### src/rtl/fixed_point.sv
// Shared fixed-point number format for the gfx datapath.
// Signed two's-complement Q8.8 raw value.
package fixed_point;

  typedef logic signed [15:0] fixed_point_t;

endpackage

### src/rtl/fixed_point_accumulator_if.sv
// Operand stream in, packet-sum stream out, for fixed_point_accumulator.
// master drives operands and result-ready; slave is the accumulator.
interface fixed_point_accumulator_if #(
  parameter int COUNT_W = 16
);
  import fixed_point::*;

  logic                in_valid;
  logic                in_ready;
  fixed_point_t        in_data;
  logic                in_last;
  logic                out_valid;
  logic                out_ready;
  fixed_point_t        out_data;
  logic                out_overflow;
  logic [COUNT_W-1:0]  out_count;

  modport master (
    output in_valid, in_data, in_last, out_ready,
    input  in_ready, out_valid, out_data, out_overflow, out_count
  );

  modport slave (
    input  in_valid, in_data, in_last, out_ready,
    output in_ready, out_valid, out_data, out_overflow, out_count
  );

endinterface

### src/rtl/fixed_point_accumulator.sv
// Streaming packet adder: sums fixed_point_t operands per packet, one result per packet.
// Define FIXED_POINT_ACC_SATURATE_EN to clamp overflowing adds instead of wrapping.
module fixed_point_accumulator #(
  parameter int COUNT_W = 16
) (
  input logic                      clk,
  input logic                      rst_n,
  fixed_point_accumulator_if.slave bus
);

  localparam int W = $bits(fixed_point::fixed_point_t);

  typedef enum logic [1:0] {
    IDLE,
    ACCUM,
    OUTPUT
  } state_t;

  state_t             state, state_nxt;
  logic [W-1:0]       acc, acc_nxt, acc_add, sum, din;
  logic               ovf, ovf_nxt, add_ovf, beat;
  logic [COUNT_W-1:0] cnt, cnt_nxt;

  assign din = bus.in_data;
  assign sum = acc + din;
  // Same operand signs with a differing result sign is the only overflow case.
  assign add_ovf = (acc[W-1] == din[W-1]) && (sum[W-1] != acc[W-1]);

`ifdef FIXED_POINT_ACC_SATURATE_EN
  assign acc_add = add_ovf ? (acc[W-1] ? {1'b1, {(W-1){1'b0}}}
                                       : {1'b0, {(W-1){1'b1}}})
                           : sum;
`else
  assign acc_add = sum;
`endif

  assign bus.in_ready     = (state != OUTPUT);
  assign bus.out_valid    = (state == OUTPUT);
  assign bus.out_data     = fixed_point::fixed_point_t'(acc);
  assign bus.out_overflow = ovf;
  assign bus.out_count    = cnt;

  assign beat = bus.in_valid && (state != OUTPUT);

  always_comb begin
    state_nxt = state;
    acc_nxt   = acc;
    ovf_nxt   = ovf;
    cnt_nxt   = cnt;
    case (state)
      IDLE: begin
        if (beat) begin
          acc_nxt   = din;
          ovf_nxt   = 1'b0;
          cnt_nxt   = COUNT_W'(1);
          state_nxt = bus.in_last ? OUTPUT : ACCUM;
        end
      end
      ACCUM: begin
        if (beat) begin
          acc_nxt = acc_add;
          ovf_nxt = ovf | add_ovf;
          cnt_nxt = (&cnt) ? cnt : cnt + 1'b1;
          if (bus.in_last) state_nxt = OUTPUT;
        end
      end
      OUTPUT: begin
        if (bus.out_ready) state_nxt = IDLE;
      end
      default: state_nxt = IDLE;
    endcase
  end

  always_ff @(posedge clk or negedge rst_n) begin
    if (!rst_n) begin
      state <= IDLE;
      acc   <= '0;
      ovf   <= 1'b0;
      cnt   <= '0;
    end else begin
      state <= state_nxt;
      acc   <= acc_nxt;
      ovf   <= ovf_nxt;
      cnt   <= cnt_nxt;
    end
  end

endmodule
### src/flat_wrapper.sv
// flat-port wrapper written by rule: the top's interface ports become plain ports
module fixed_point_accumulator_flat 
#(
  parameter int COUNT_W = 16
)
  (clk, rst_n, bus_in_valid, bus_in_data, bus_in_last, bus_out_ready, bus_in_ready, bus_out_valid, bus_out_data, bus_out_overflow, bus_out_count);
  fixed_point_accumulator_if #(.COUNT_W(COUNT_W)) bus_i ();
  input logic clk;
  input logic rst_n;
  input wire logic [$bits(bus_i.in_valid)-1:0] bus_in_valid;
  input wire logic [$bits(bus_i.in_data)-1:0] bus_in_data;
  input wire logic [$bits(bus_i.in_last)-1:0] bus_in_last;
  input wire logic [$bits(bus_i.out_ready)-1:0] bus_out_ready;
  output wire logic [$bits(bus_i.in_ready)-1:0] bus_in_ready;
  output wire logic [$bits(bus_i.out_valid)-1:0] bus_out_valid;
  output wire logic [$bits(bus_i.out_data)-1:0] bus_out_data;
  output wire logic [$bits(bus_i.out_overflow)-1:0] bus_out_overflow;
  output wire logic [$bits(bus_i.out_count)-1:0] bus_out_count;
  assign bus_i.in_valid = bus_in_valid;
  assign bus_i.in_data = bus_in_data;
  assign bus_i.in_last = bus_in_last;
  assign bus_i.out_ready = bus_out_ready;
  assign bus_in_ready = bus_i.in_ready;
  assign bus_out_valid = bus_i.out_valid;
  assign bus_out_data = bus_i.out_data;
  assign bus_out_overflow = bus_i.out_overflow;
  assign bus_out_count = bus_i.out_count;
  fixed_point_accumulator #(.COUNT_W(COUNT_W)) u_core (.clk(clk), .rst_n(rst_n), .bus(bus_i));
endmodule
### config.mk
export PLATFORM = ihp-sg13g2
export DESIGN_NAME = fixed_point_accumulator_flat
export DESIGN_NICKNAME = d
export VERILOG_FILES = /design/src/rtl/fixed_point.sv /design/src/rtl/fixed_point_accumulator_if.sv /design/src/rtl/fixed_point_accumulator.sv /design/src/flat_wrapper.sv
export SDC_FILE = /design/constraint.sdc
export NUM_CORES = 1
export LEC_CHECK = 0
export ABC_AREA = 1
export CELL_PAD_IN_SITES_DETAIL_PLACEMENT = 1
export CELL_PAD_IN_SITES_GLOBAL_PLACEMENT = 2
export CORE_MARGIN = 20
export CORE_UTILIZATION = 23
export CTS_CLUSTER_DIAMETER = 200
export CTS_CLUSTER_SIZE = 6
export DETAILED_ROUTE_END_ITERATION = 12
export DONT_BUFFER_PORTS = 1
export PLACE_DENSITY = 0.51
export SYNTH_ARGS = -nofsm -noshare
export SYNTH_HDL_FRONTEND = slang
export SYNTH_SLANG_ARGS = --single-unit
### constraint.sdc
create_clock -name clk -period 2.15 [get_ports clk]
set_input_delay 0.215 -clock clk [delete_from_list [all_inputs] [get_ports clk]]
set_output_delay 0.215 -clock clk [all_outputs]
set_load 0.02 [all_outputs]
# After elaboration in Yosys (flattened, before gate mapping)
# Cells that the tools add are included.
dict set report totals {
  reg_bits 35
  inputBits 21
  out_inout_bits 35
  elab_cells 41
}
dict set report op_classes {
  add_sub_neg 2
  eq_ne 10
  muxes 16
  n_bitwise 1
  n_reduce_logical 8
}
# operator n
set ops {}
lappend ops {{16-bit two-way mux} 5}
lappend ops {{16-bit case mux with 2 select lines} 2}
lappend ops {{16-bit by 1-bit adder with 16-bit output (second input constant)} 1}
lappend ops {{16-bit adder} 1}
lappend ops {{16-bit AND reduction} 1}
lappend ops {{2-bit two-way mux} 5}
lappend ops {{2-bit inequality test (second input constant)} 4}
lappend ops {{4-bit AND reduction} 2}
lappend ops {{2-bit case mux with 3 select lines} 1}
lappend ops {{2-bit by 1-bit inequality test with 1-bit output (second input constant)} 2}
lappend ops {{3-bit AND reduction} 1}
lappend ops {{2-bit by 1-bit == test with 1-bit output (second input constant)} 1}
lappend ops {{2-bit == test (second input constant)} 1}
lappend ops {{1-bit logical AND} 2}
lappend ops {{2-bit logical NOT} 1}
lappend ops {{1-bit two-way mux} 2}
lappend ops {{1-bit case mux with 2 select lines} 1}
lappend ops {{2-bit nonzero test} 1}
lappend ops {{1-bit == test} 1}
lappend ops {{1-bit inequality test} 1}
lappend ops {{1-bit bitwise OR} 1}

# Depth between registers and ports, before layout
dict set report depth {
  ltp_word 6
  depth_mapped 24
  ltp_nobuf 23
}

# Least setup slack after synthesis
# No wires, ideal clock.
dict set report synth_timing {
  kind {register to register}
  startpoint {register u_core.cnt[0], in the netlist u_core.bus.out_count[0]}
  endpoint {register u_core.cnt[7], in the netlist u_core.bus.out_count[7]}
  setup_ns 0.120
  arrival_ns 1.690
  required_ns 2.030
  setup_slack_ns 0.340
  stages_incl_launch_ff 25
  n_path_buf 1
  synth_period_minus_slack_ns 1.810
  path_cell_list {dfrbpq_1 nand2_2 nor2_2 nand2_2 nor2_2 nand2_2 nor2_2 nand2_2 nor2_2 nand2_2 nor2_2 inv_2 nor2_2 inv_1 nor2_2 inv_2 nor2_2 inv_1 nor2_2 nand3_1 nand2_2 inv_4 buf_8 a21oi_1 nand2b_1}
}
dict set report synth_between {
  elab_chain_cells 4
}
# item line
set synth_rtl {}
lappend synth_rtl {{start, declared} fixed_point_accumulator.sv:22} ;# logic [COUNT_W-1:0] cnt, cnt_nxt;
lappend synth_rtl {{start signal, assigned} fixed_point_accumulator.sv:84} ;# cnt <= cnt_nxt;
lappend synth_rtl {{16-bit by 1-bit adder with 16-bit output} fixed_point_accumulator.sv:63} ;# cnt_nxt = (&cnt) ? cnt : cnt + 1'b1;
lappend synth_rtl {{16-bit two-way mux} fixed_point_accumulator.sv:63}
lappend synth_rtl {{16-bit two-way mux} fixed_point_accumulator.sv:60} ;# if (beat) begin
lappend synth_rtl {{16-bit case mux with 2 select lines} fixed_point_accumulator.sv:50} ;# case (state)
# Parallel ways exist; a longest one is shown, timed or not. The select of a mux whose other input is x is not followed.
# A chain may end at the register's enable or synchronous reset.

# Worst setup path in the final report
dict set report layout_timing {
  startpoint {register u_core.cnt[1], in the netlist u_core.bus.out_count[1]}
  endpoint {register u_core.cnt[5], in the netlist u_core.bus.out_count[5]}
}
# Same word-level chain as after synthesis.

==> results.yml <==
power:
  p_leak_nw: 775
  sequentialPowerShare: 0.581
  intPower_mw: 1.31
  p_switching_uw: 535
  ir_worst_vdd_uv: 9630
  combPwrFrac: 0.231
  powerDensity_mw_per_mm2: 412
  p_clk_frac: 0.188
  switching_share: 0.289
cells_and_area:
  filler_cell_count: 1345
  n_antenna_cell: 0
  nets: 381
  layout_commonest_cell: "nand2_1"
  fin_area_sq_mm: 0.00449
  stdcell_count: 363
  multi_input_area_sq_mm: 0.00205
  drive_gt1_frac: 0.113
  regArea_sq_mm: 0.00172
  final_cell_mix: "nand2_1, inv_1, o21ai_1"
  synthToLayoutAreaGrowth_pct: 7.24
sta:
  fmax_mhz: 522
  final-setup-viol-count: 0
  final-hold-violation-count: 0
  grt_setup_unrepaired: "yes"
  tightestPinTransition_ns: 0.258
  holdWs_ns: 0.0639
  drv_fanout: 0
  skew_ns: 0.00788
  finalCritPeriodShare: 0.891
  max_slew_margin: 0.897
  slew_violations: 0
  finalWorstSetupSlack_ns: 0.234
  setup_tns_ns: 0
  finalCriticalPeriod_ns: 1.92
cts:
  cts_tree: "done"
  clk_path_buf_depth: 2
  cts_root_buf: "buf_4"
  cts_buffers: 9
  clk_pin_slew_ns: 0.04
  clock_latency_ns: 0.24
  h-tree-depth: 3
  cts.sinks: 35
hold_path:
  hold_class: "input port to flip-flop"
  holdPathStages: 1
worst_setup_path:
  critPathMaxFanout: 8
  worstSetupStartpointType: "flip-flop"
  end_kind: "flip-flop"
  cp.arrival_ns: 2.03
  reg2reg_depth: 24
  critical_path_class: "flip-flop to flip-flop"
  critPathRequiredTime_ns: 2.27
floorplan:
  nWellTaps: 0
  rows: 34
  pin_count: 56
  die_w_um: 175
  die_h_um: 175
  core_area_sq_mm: 0.0173
  die-area_sq_mm: 0.0306
  start_util: 0.242
global_routing:
  grt_max_degree: 36
  antenna_found_initial: 0
  grt-ovfl-total: 0
  grt_usage: 0.0461
  grt_pass1_wl_mm: 15.5
  grt_pass1_vias: 2285
placement:
  gp_congestion: 0.508
  io_buffers: 0
  dpl.hpwl_mm: 7.71
  dp.cells: 340
  place_ws_ns: 0.0987
  place_area_sq_mm: 0.00423
synthesis:
  yosysUniqueCellTypes: 24
  ys_ff_latch: 35
  synthesis.area_sq_mm: 0.00419
  syn_area_per_cell_sq_um: 12.7
  yosysWarnings: 1
  syn_nets: 351
  syn_inst: 330
  synth-seq-area-share: 0.409
job:
  cap_violations: 0
routing:
  dr.pass1.iters: 4
  drt_wl_total_mm: 9.97
  drc: 0
  vias_per_cell: 5.74
  drt-metal2-wl_mm: 4.81
  wl_metal3_mm: 5.16
  wl_metal4_um: 0
  wire_per_inst_um: 27.5
  drtIter0Drc: 53
  vias: 2085
  ant_nets: 0
run_status:
  status: "completed"
[cell usage after synthesis]
| library cell | number | share of area |
|---|---|---|
| inv_1 | 58 | 0.075 |
| nand4_1 | 8 | 0.021 |
| buf_4 | 1 | 0.0035 |
| dfrbpq_1 | 35 | 0.41 |
| nor2_1 | 8 | 0.014 |
| xnor2_1 | 6 | 0.021 |
| xor2_1 | 6 | 0.021 |
| and2_1 | 1 | 0.0022 |
| o21ai_1 | 37 | 0.080 |
| a21oi_1 | 31 | 0.067 |
| buf_1 | 6 | 0.010 |
| nand2b_1 | 8 | 0.017 |
| nand3_1 | 17 | 0.037 |
| nand2_1 | 68 | 0.12 |
| nand2_2 | 10 | 0.026 |
| nor2_2 | 10 | 0.026 |
| buf_2 | 1 | 0.0022 |
| nand3b_1 | 1 | 0.0030 |
| inv_4 | 1 | 0.0026 |
| a21o_1 | 3 | 0.0091 |
| nor2b_1 | 7 | 0.015 |
| buf_8 | 1 | 0.0056 |
| a22oi_1 | 4 | 0.010 |
| inv_2 | 2 | 0.0035 |
[sequential cells by signal, indices dropped and copies added, names as in the netlist]
| register | count |
|---|---|
| u_core.bus.out_count | 16 |
| u_core.bus.out_data | 16 |
| u_core.bus.out_overflow | 1 |
| u_core.state | 2 |
[power groups by stage]
stage,sequential [mW],clock [mW],combinational (mW)
2_1_floorplan,1.09,0,0.306
6_report,1.07,0.348,0.427
3_5_place_dp,1.09,0,0.418
4_1_cts,1.08,0.368,0.421
3_3_place_gp,1.09,0,0.421
5_1_grt,1.09,0.401,0.491
[logic make-up after synthesis]
family                 synth area share
AO/OA/AOI/OAI                     0.167
AND/OR/NAND/NOR                   0.279
flip-flops                        0.409
buffers and inverters             0.103
XOR/XNOR                         0.0416
[final timing paths]
path | start | to | slack [ns]
max | u_core.bus.out_count[1] | u_core.bus.out_count[5] | 0.23
min | bus_in_last | u_core.state[0] | 0.06
max reg2reg | u_core.bus.out_count[1] | u_core.bus.out_count[5] | 0.23
min reg2reg | u_core.bus.out_data[1] | u_core.bus.out_data[1] | 0.32
max in group asynchronous | rst_n | u_core.bus.out_count[9] | 2.04
min in group asynchronous | rst_n | u_core.bus.out_count[11] | 0.08
[final cells by class]
type | instances | share of cell area
Inverter | 61 | 0.0760
Clock inverter | 5 | 0.00606
Clock buffer | 9 | 0.0291
Multi-Input combinational cell | 225 | 0.457
Sequential cell | 35 | 0.383
Timing Repair Buffer | 28 | 0.0489
[metrics by stage]
stage / power, mW / util
4_1_cts: 1.87 / 0.254
3_3_place_gp: 1.51 / 0.245
2_1_floorplan: 1.39 / -
5_1_grt: 1.98 / 0.260
6_report: 1.85 / 0.260
3_5_place_dp: 1.51 / 0.245
[timing repair]
action,in CTS,in global routing
hold buffers,0,0
resized for setup,0,11
setup endpoints to repair,0,10
setup buffers,0,9
[worst max-delay path, stage by stage (launching register included)]
cell and delay, ns:
dfrbpq_2 0.19, nand2_2 0.06, nor2_2 0.06, nand2_2 0.08, nor2_2 0.09, nand2_2 0.07, nor2_2 0.07, nand2_2 0.07
nor2_2 0.07, nand2_2 0.06, nor2_2 0.09, inv_2 0.04, nor2_2 0.06, inv_1 0.05, nor2_2 0.06, inv_2 0.04
nor2_2 0.05, inv_1 0.05, nor2_2 0.06, nand3_1 0.09, nand2_2 0.08, inv_4 0.05, buf_4 0.10, a21oi_1 0.07
nand2b_1 0.07
[routing by layer]
layer   vias up  global-route usage  share of wire
Metal1     1138                   -              -
Metal2      947               0.104           0.48
Metal3        0              0.0824           0.52
Metal4        0                   0              0
Metal5        -                   0              0
No activity file was read; power rests on OpenSTA's default activity.
